[config.mk]
export PLATFORM = ihp-sg13g2
export DESIGN_NAME = toggle_request_conditioner
export DESIGN_NICKNAME = d
export VERILOG_FILES = /design/src/rtl/toggle_request_conditioner.sv
export SDC_FILE = /design/constraint.sdc
export NUM_CORES = 1
export LEC_CHECK = 0
export ABC_AREA = 1
export BUFFER_PORTS_ARGS = -buffer_cell sg13g2_buf_4
export CAP_MARGIN = 25
export CORE_AREA = 18 18 81 84
export DETAILED_ROUTE_END_ITERATION = 12
export DIE_AREA = 0 0 99 102
export PLACE_DENSITY = 0.58
export SYNTH_ARGS = -nofsm -noshare
export SYNTH_HDL_FRONTEND = slang
export SYNTH_SLANG_ARGS = --single-unit
[constraint.sdc]
create_clock -name clk -period 1.4 [get_ports clk]
set_input_delay 0.28 -clock clk [delete_from_list [all_inputs] [get_ports clk]]
set_output_delay 0.28 -clock clk [all_outputs]
set_load 0.005 [all_outputs]
[src/rtl/toggle_request_conditioner.sv]
// Push-button conditioner: 2-flop synchroniser, debounce FSM, one-cycle toggle request per press.
// Optional auto-repeat while held is enabled by defining AUTOREPEAT_EN.
module toggle_request_conditioner #(
  parameter int DEBOUNCE_CYCLES = 16,
  parameter int CNT_W           = 5,
  parameter int REPEAT_CYCLES   = 64
) (
  input  logic       clk,
  input  logic       rstn,
  input  logic       btn_in,
  output logic       t_out,
  output logic       btn_level,
  output logic [7:0] press_cnt
);

  typedef enum logic [1:0] {
    IDLE,
    PRESS_WAIT,
    PRESSED,
    RELEASE_WAIT
  } state_e;

  localparam logic [CNT_W-1:0] CNT_LAST = CNT_W'(DEBOUNCE_CYCLES - 1);

  // Catch illegal parameterisations at elaboration rather than as silent misbehaviour.
  if (DEBOUNCE_CYCLES < 2 || DEBOUNCE_CYCLES > (2 ** CNT_W) - 1) begin : g_bad_debounce
    $error("DEBOUNCE_CYCLES out of range for CNT_W");
  end
  if (REPEAT_CYCLES < 2) begin : g_bad_repeat
    $error("REPEAT_CYCLES must be at least 2");
  end

  logic             s1_q, s2_q;
  state_e           state_q, state_d;
  logic [CNT_W-1:0] cnt_q, cnt_d;
  logic             level_q, level_d;
  logic             tout_q, tout_d;
  logic [7:0]       presscnt_q, presscnt_d;

`ifdef AUTOREPEAT_EN
  localparam int REP_W = $clog2(REPEAT_CYCLES);
  localparam logic [REP_W-1:0] REP_LAST = REP_W'(REPEAT_CYCLES - 1);
  logic [REP_W-1:0] rep_q, rep_d;

  always_ff @(posedge clk) begin
    if (!rstn) begin
      rep_q <= '0;
    end else begin
      rep_q <= rep_d;
    end
  end
`endif

  always_ff @(posedge clk) begin
    if (!rstn) begin
      s1_q       <= 1'b0;
      s2_q       <= 1'b0;
      state_q    <= IDLE;
      cnt_q      <= '0;
      level_q    <= 1'b0;
      tout_q     <= 1'b0;
      presscnt_q <= 8'd0;
    end else begin
      s1_q       <= btn_in;
      s2_q       <= s1_q;
      state_q    <= state_d;
      cnt_q      <= cnt_d;
      level_q    <= level_d;
      tout_q     <= tout_d;
      presscnt_q <= presscnt_d;
    end
  end

  // The counter holds the number of consecutive samples seen that disagree with btn_level.
  always_comb begin
    state_d    = state_q;
    cnt_d      = cnt_q;
    level_d    = level_q;
    tout_d     = 1'b0;
    presscnt_d = presscnt_q;
`ifdef AUTOREPEAT_EN
    rep_d      = '0;
`endif
    case (state_q)
      IDLE: begin
        if (s2_q) begin
          state_d = PRESS_WAIT;
          cnt_d   = CNT_W'(1);
        end
      end
      PRESS_WAIT: begin
        if (!s2_q) begin
          state_d = IDLE;
          cnt_d   = '0;
        end else if (cnt_q == CNT_LAST) begin
          state_d    = PRESSED;
          cnt_d      = '0;
          level_d    = 1'b1;
          tout_d     = 1'b1;
          presscnt_d = presscnt_q + 8'd1;
        end else begin
          cnt_d = cnt_q + 1'b1;
        end
      end
      PRESSED: begin
        if (!s2_q) begin
          state_d = RELEASE_WAIT;
          cnt_d   = CNT_W'(1);
        end
`ifdef AUTOREPEAT_EN
        else if (rep_q == REP_LAST) begin
          rep_d      = '0;
          tout_d     = 1'b1;
          presscnt_d = presscnt_q + 8'd1;
        end else begin
          rep_d = rep_q + 1'b1;
        end
`endif
      end
      RELEASE_WAIT: begin
        if (s2_q) begin
          state_d = PRESSED;
          cnt_d   = '0;
        end else if (cnt_q == CNT_LAST) begin
          state_d = IDLE;
          cnt_d   = '0;
          level_d = 1'b0;
        end else begin
          cnt_d = cnt_q + 1'b1;
        end
      end
      default: begin
        state_d = IDLE;
        cnt_d   = '0;
      end
    endcase
  end

  assign t_out     = tout_q;
  assign btn_level = level_q;
  assign press_cnt = presscnt_q;

endmodule

Word level (Yosys, flattened, before mapping)
Cells that the tools add are included.
{ "classes": {"add_sub_neg": 2, "multipliers": 0, "div": 0, "magnitude_cmp": 0, "n_eq_ne": 12, "shift": 0, "muxes": 19, "n_bitwise": 0, "reduce_logical": 7} }
{ "ops": {"columns": ["op", "count"], "rows": [
  ["5-bit 2-to-1 mux", 5],
  ["5-bit case mux with 4 select lines", 1],
  ["2-bit 2-to-1 mux", 6],
  ["2-bit inequality test (second input constant)", 6],
  ["8-bit by 1-bit adder with 8-bit output (second input constant)", 1],
  ["2-bit case mux with 4 select lines", 1],
  ["3-bit inequality test (second input constant)", 2],
  ["3-bit AND reduction", 2],
  ["5-bit by 1-bit adder with 5-bit output (second input constant)", 1],
  ["5-bit by 4-bit == test with 1-bit output (second input constant)", 1],
  ["1-bit 2-to-1 mux", 5],
  ["5-bit AND reduction", 1],
  ["2-bit == test (second input constant)", 2],
  ["4-bit AND reduction", 1],
  ["2-bit by 1-bit == test with 1-bit output (second input constant)", 1],
  ["2-bit zero test", 1],
  ["1-bit case mux with 2 select lines", 1],
  ["2-bit AND reduction", 1],
  ["2-bit nonzero test", 1]
]} }
{ "word_totals": {"reg_bits": 19, "latch_bits": 0, "ram_bits": 0, "mem_bits_ro": 0, "input_bits": 3, "output_inout_bits": 10, "elab_cells": 47, "mem_count": 0} }

Depth between registers and ports, before layout
Gate-level depths: netlist of the first run.
{ "depth": {"ltp_word": 4, "ltp_mapped": 7, "mapped_depth_nobuf": 7} }

Worst setup path after synthesis of the first run
OpenSTA, ideal clock, no wires.
{ "synth_path": {"path_kind": "reg-to-reg", "from": "register cnt_q[1]", "to": "register presscnt_q[7] (netlist: press_cnt[7])", "setup_ns": 0.119, "t_arrival_ns": 0.912, "t_required_ns": 1.281, "slack_ns": 0.368, "path_stages_with_launch": 8, "path_buffers": 0, "path_cell_list": "dfrbpq_1 nand2_2 nor3_2 nand3_1 nor2_2 nand2_2 nand2b_2 nor2b_2"} }
{ "synth_between": {"elab_chain_cells": 2} }
{ "synth_rtl": {"columns": ["element", "line_no", "source"], "rows": [
  ["from (decl)", "35", "logic [CNT_W-1:0] cnt_q, cnt_d;"],
  ["from (signal assigned)", "67", "cnt_q <= cnt_d;"],
  ["5-bit by 4-bit == test with 1-bit output", "95", "end else if (cnt_q == CNT_LAST) begin"],
  ["3-bit AND reduction (no line)", null, null],
  ["to (signal assigned)", "70", "presscnt_q <= presscnt_d;"],
  ["to (decl)", "38", "logic [7:0] presscnt_q, presscnt_d;"]
]} }
No other way between the ends.
A chain may end at the register's enable or synchronous reset.

Worst setup path after layout of the first run
Same ends and word-level chain as after synthesis.

==> results of run 1 <==
==> routing by layer <==
metal | vias up | GRT usage | part of all wire | wire, µm
Metal1 | 377 | - | - | -
Metal2 | 272 | 0.0926 | 0.56 | 1250
Metal3 | 4 | 0.0565 | 0.43 | 957
Metal4 | 0 | 0 | 0.0059 | 13
Metal5 | - | 0 | 0 | 0
==> final cells by class <==
class	instances	area, µm²	area share
multi-input combinational	63	566	0.292
clock inverter	1	5.44	0.00280
clock buffer	5	45.4	0.0234
timing repair buffer	14	189	0.0972
inverter	11	67.1	0.0346
tie	19	138	0.0710
sequential	19	931	0.479
==> report_power, final <==
group / internal (µW) / switching, µW / total (µW)
Clock: 73.0 / 111 / 185
Combinational: 6.90 / 16.1 / 23.1
Sequential: 735 / 1.88 / 737
==> synth_stat cells (all sizes together) (3+ instances only) <==
master,number,share of area
nor3,10,0.062
nand2b,3,0.021
o21ai,5,0.029
a21oi,4,0.023
nand3,6,0.034
nand2,11,0.055
dfrbpq,19,0.59
nor2,14,0.067
nor2b,6,0.037
inv,11,0.043
==> cells by family (layout without fill, tap and decap cells) <==
logic type             Yosys count  after routing  share of synthesized area
buffers and inverters           12             31                     0.0471
AND/OR/NAND/NOR                 51             51                      0.282
AO/OA/AOI/OAI                   11             11                     0.0678
flip-flops                      19             19                      0.590
XOR/XNOR                         1              1                    0.00920
other                            1             19                    0.00460
==> worst paths after layout <==
check,cells after the start,end,from
min,3,s1_q,btn_in
max reg2reg,7,press_cnt[7],cnt_q[1]
min reg2reg,2,s2_q,s1_q
max,7,press_cnt[7],cnt_q[1]
==> through the flow <==
step,utilization,instances
2_1_floorplan,-,113
3_3_place_gp,0.471,126
3_5_place_dp,0.471,126
4_1_cts,0.484,132
5_1_grt,0.484,132
6_report,0.484,132
==> worst min-delay path, delay by kind of cell <==
kind / cells / cell delay (ps)
buffers and inverters: 2 / 80
and+or+nand+nor: 1 / 30
==> flip-flops by register name, indices dropped and copies added, names as in the netlist <==
name / flops
s1_q: 1
btn_level: 1
cnt_q: 5
press_cnt: 8
s2_q: 1
state_q: 2
t_out: 1
==> Flow_metrics.wiki, run 1 <==
{| class="wikitable"
! Metric !! Value
|-
| Worst hold margin || ~230 ps
|-
| Final TNS setup || 0 ps
|-
| CTS root buf || buf_2
|-
| Number of antenna violations at the first check in global routing || 0
|-
| Aggregate global routing overflow || 0
|-
| LEAKAGE || approximately 0.13 µW
|-
| Max-slew headroom || 0.896
|-
| Capturing element type of the critical path || flop
|-
| Slack of the worst reg-to-reg path || approximately 230 ps
|-
| Worst-case setup slack after placement || approximately 220 ps
|-
| Peak supply drop || approximately 5.5 mV
|-
| Post-route cell area || between 1500 and 2000 µm²
|-
| Gate count after technology mapping || 95
|-
| Result of the run || completed
|-
| Tap cells || 0
|-
| Setup Fix Bufs, Post-CTS || 0
|-
| Worst slew pin tran || about 260 ps
|-
| Input/output buffers || 12
|-
| Share of the cycle needed by the critical path after routing || 0.838
|-
| Number of max-fanout violations in the final report || 0
|-
| Design Power || between 900 and 1000 µW
|-
| Number of buffers created by CTS || 5
|-
| Yosys synthesis warning count || 1
|-
| Post-synthesis register bit count || 19
|-
| Critical-path top delay cell || nand3_1
|-
| Leading cell types in the layout, fill and taps excluded || dfrbpq_1 (19), tiehi (19), nor2_1 (13)
|-
| Chip Height || 102 µm
|-
| Final-report max-slew violation count || 0
|-
| Global-route wire length before repair || 3850 µm
|-
| Count of nets left with antenna violations after detail routing || 0
|-
| Vias in the first global route || 682
|-
| Wire length per cell || ~17 µm
|-
| Total number of nets in the final design || 136
|-
| Reg clk slew, reported paths || about 60 ps
|-
| HPWL after detailed placement || 1780 µm
|-
| Count of clock tree sinks || 19
|-
| Post-cts resize count || 0
|-
| Total track usage || 0.0364
|-
| RD Place Congestion || between 0.4 and 0.5
|-
| Setup slack of the critical path after layout || 227 ps
|-
| Critical path peak fanout || 7
|-
| Clock Skews || between 2 and 3 ps
|-
| Cell Pwr Density || between 400 and 500 nW/µm²
|-
| Type of the most critical hold path || in -> reg
|-
| Slowest Stage Delay on Critical Path || around 270 ps
|-
| Total of max-cap violations || 0
|-
| Layout cell share with drive strength beyond 1 || 0.189
|-
| Post-synthesis average cell area || 16.6 µm²
|-
| Clock latency reported for the late side of the worst-skew pair || about 190 ps
|-
| Number of DRC violations after detailed routing || 0
|-
| Count of pins on the block boundary || 13
|-
| Most used flip-flop cell after synthesis || dfrbpq_1
|-
| Setup violation total in the final timing report || 0
|-
| CP cell instances || nand2_2 > nor3_2 > nand3_1 > nor2_2 > nand2_2 > nand2b_2 > nor2b_2
|-
| CTS Buffer Depth || 2
|-
| Share of the yosys chip area belonging to registers || 0.590
|-
| Detailed Route Iter0 Violations || 25
|-
| Number of distinct library cells after synthesis || 23
|-
| Relative area change from synthesis to final layout || 23.0%
|-
| Largest net degree at the start of global routing || 9
|-
| Instance area after placement || ~1900 µm²
|-
| Startpoint-to-endpoint class of the critical path || reg -> reg
|-
| Cell Area, Synth || 1580 µm²
|-
| TritonCTS clock tree || built
|-
| Worst Path Arrival || 1250 ps
|-
| Area of the core || about 4000 µm²
|-
| Min Tclk post-route || 1170 ps
|-
| Number of search-and-repair iterations in the first detailed-routing pass || 3
|-
| Setup crit start kind || flop
|-
| Die X || slightly below 100 µm
|-
| Final hold violation count || 0
|-
| Total number of placement rows || 17
|-
| Count of filler cells inserted in the layout || 262
|-
| Full die area || between 10,000 and 15,000 µm²
|-
| CTS H-tree depth || 2
|-
| Cell type group with the largest total delay on the critical path || simple AND/OR/NAND/NOR gates
|-
| Initial Util || 0.394
|-
| Hold bufs inserted after CTS || 0
|-
| RSZ-0062 raised after global routing || no
|-
| Cell repeated most along the worst path || nand2_2
|-
| Maximum operating frequency || roughly 850 MHz
|-
| Count of buffering cells on the critical path with inverters included || 0
|-
| Antenna diode instance count || 0
|-
| WL final || between 2000 and 2500 µm
|-
| Vias per cell || ~5
|-
| Total via count after detailed routing || ~650
|-
| WP data required || 1480 ps
|}
No activity file was read; power rests on OpenSTA's default activity.
==> run 2, diff against run 1 <==
- PLACE_DENSITY: 0.58 -> 0.6
- clock period: 1.4 -> 1 ns (I/O delays scaled with it)
==> Flow_metrics.wiki, run 2 (same netlist as run 1, synthesis figures left out) <==
{| class="wikitable"
! Metric !! Value
|-
| Result of the run || finished with violations
|-
| Violated checks || negative setup slack
|-
| Die X || 99 µm (unchanged)
|-
| Final-report max-slew violation count || 0 (unchanged)
|-
| Count of filler cells inserted in the layout || 242 (-7.6%)
|-
| Relative area change from synthesis to final layout || 34.7%
|-
| Most common cell after layout, fill and taps aside || buf_1
|-
| Layout cell share with drive strength beyond 1 || 0.222 (+0.0328)
|-
| Chip Height || 102 µm (unchanged)
|-
| Vias in the first global route || 730 (+7.0%)
|-
| Startpoint-to-endpoint class of the critical path || reg -> reg
|-
| Vias per cell || 4.77 (-3.6%)
|-
| Number of DRC violations after detailed routing || 0 (unchanged)
|-
| Count of clock tree sinks || 19 (unchanged)
|-
| Post-route cell area || 2130 µm² (+9.5%)
|-
| Worst slew pin tran || 163 ps (-97.9 ps)
|-
| Cell Pwr Density || 628 nW/µm² (+29%)
|-
| Area of the core || 4010 µm² (unchanged)
|-
| Leading cell types in the layout, fill and taps excluded || buf_1 (22), tiehi (19), dfrbpq_1 (16)
|-
| Number of flip-flops under the largest register name || 8 (unchanged)
|-
| CTS Buffer Depth || 2 (unchanged)
|-
| Total number of placement rows || 17 (unchanged)
|-
| Initial Util || 0.394 (unchanged)
|-
| Setup crit start kind || flop
|-
| Global-route wire length before repair || 4090 µm (+6.2%)
|-
| Area taken by flip-flops and latches || 936 µm² (+0.58%)
|-
| Aggregate global routing overflow || 0 (unchanged)
|-
| TritonCTS clock tree || built
|-
| Wire length per cell || 16.6 µm (-1.4%)
|-
| Final hold violation count || 0 (unchanged)
|-
| Total via count after detailed routing || 730 (+12%)
|-
| Total of max-cap violations || 0 (unchanged)
|-
| RD Place Congestion || 0.474 (+4.0%)
|-
| Input/output buffers || 12 (unchanged)
|-
| Clock Skews || 7.80 ps (+4.92 ps)
|-
| Setup slack of the critical path after layout || -26.1 ps (-253 ps)
|-
| HPWL after detailed placement || 1890 µm (+5.7%)
|-
| Largest net degree at the start of global routing || 9 (unchanged)
|-
| Instance area after placement || 1990 µm² (+5.4%)
|-
| Antenna diode instance count || 0 (unchanged)
|-
| LEAKAGE || 0.124 µW (-6.1%)
|-
| Max-slew headroom || 0.935 (+0.0391)
|-
| Full die area || 10,100 µm² (unchanged)
|-
| Number of antenna violations at the first check in global routing || 0 (unchanged)
|-
| Total number of nets in the final design || 157 (+15%)
|-
| Maximum operating frequency || 975 MHz (+14%)
|-
| Share of the cycle needed by the critical path after routing || 1.03 (+0.188)
|-
| Number of buffers created by CTS || 5 (unchanged)
|-
| Setup violation total in the final timing report || 2 (+2)
|-
| Worst Path Arrival || 1100 ps (-150 ps)
|-
| Number of max-fanout violations in the final report || 0 (unchanged)
|-
| CTS H-tree depth || 2 (unchanged)
|-
| Peak supply drop || 4.58 mV (-17%)
|-
| Reg clk slew, reported paths || 60 ps (about the same)
|-
| Total track usage || 0.0381 (+0.00167)
|-
| WP data required || 1070 ps (-410 ps)
|-
| Capturing element type of the critical path || flop
|-
| Critical path peak fanout || 6 (-1)
|-
| Tap cells || 0 (unchanged)
|-
| Number of search-and-repair iterations in the first detailed-routing pass || 4 (+1)
|-
| Count of pins on the block boundary || 13 (unchanged)
|-
| Min Tclk post-route || 1030 ps (-147 ps)
|-
| Multi-input logic area || 584 µm² (+3.2%)
|-
| Worst-case setup slack after placement || 4.86 ps (-218 ps)
|-
| Type of the most critical hold path || in -> reg
|-
| Design Power || 1340 µW (+42%)
|-
| WL final || 2540 µm (+14%)
|-
| RSZ-0062 raised after global routing || yes
|-
| CTS root buf || buf_2
|-
| Detailed Route Iter0 Violations || 29 (+16%)
|-
| Count of nets left with antenna violations after detail routing || 0 (unchanged)
|-
| Clock latency reported for the late side of the worst-skew pair || 200 ps (about the same)
|-
| Final core utilization || 0.530 (+0.0462)
|}
## run 2: changes by cell type in the layout (fill, tap and decap cells not counted), sizes merged
cell / before / now
buf: 19 / 40
## run 2: path summary, 6_finish.rpt
kind / start / to / slack (ps) / cells past startpoint
min reg2reg: s1_q / s2_q / 260 / 2
max reg2reg: cnt_q[1] / press_cnt[7] / -30 / 8
min: btn_in / s1_q / 150 / 3
max: cnt_q[1] / press_cnt[7] / -30 / 8
## run 2: metal layers
layer	track usage	wire (µm)
Metal2	0.0978	1470
Metal3	0.0583	1050
Metal4	0	18
Metal5	0	0
## run 2: area by class of cell
class	instances	area share
multi-input combinational	63	0.275
clock inverter	1	0.00256
sequential	19	0.440
inverter	11	0.0324
tie	19	0.0648
clock buffer	5	0.0213
timing repair buffer	35	0.164
## run 2: timing repair
item,in CTS,in global routing
setup buffers,3,5
setup endpoints to repair,1,9
hold buffers,0,0
pin swaps,4,6
cloned,0,0
resized for setup,1,7
## run 2: through the flow
| stage | hold WS [ps] | setup TNS [ps] | cells |
|---|---|---|---|
| final | 151 | -27.9 | 153 |
| after floorplan | 241 | -32.5 | 113 |
| after CTS | 145 | -1.96 | 148 |
| after global placement | 246 | 0 | 139 |
| after global routing | 141 | -555 | 153 |
| after detailed placement | 252 | 0 | 139 |
## run 2: worst max-delay path: stages, from the launching register on
cell,delay (ps)
dfrbpq_1,220
nand2_2,80
nor3_2,110
nand3_1,90
buf_4,110
nor2_2,100
nand2_2,80
nand2b_2,30
nor2b_2,90
## run 2: where the power goes
group | total, µW | internal, µW | switching, µW
Clock | 267 | 102 | 164
Sequential | 1030 | 1030 | 2.27
Combinational | 38.1 | 13.0 | 25.1
Total | 1340 | 1140 | 192
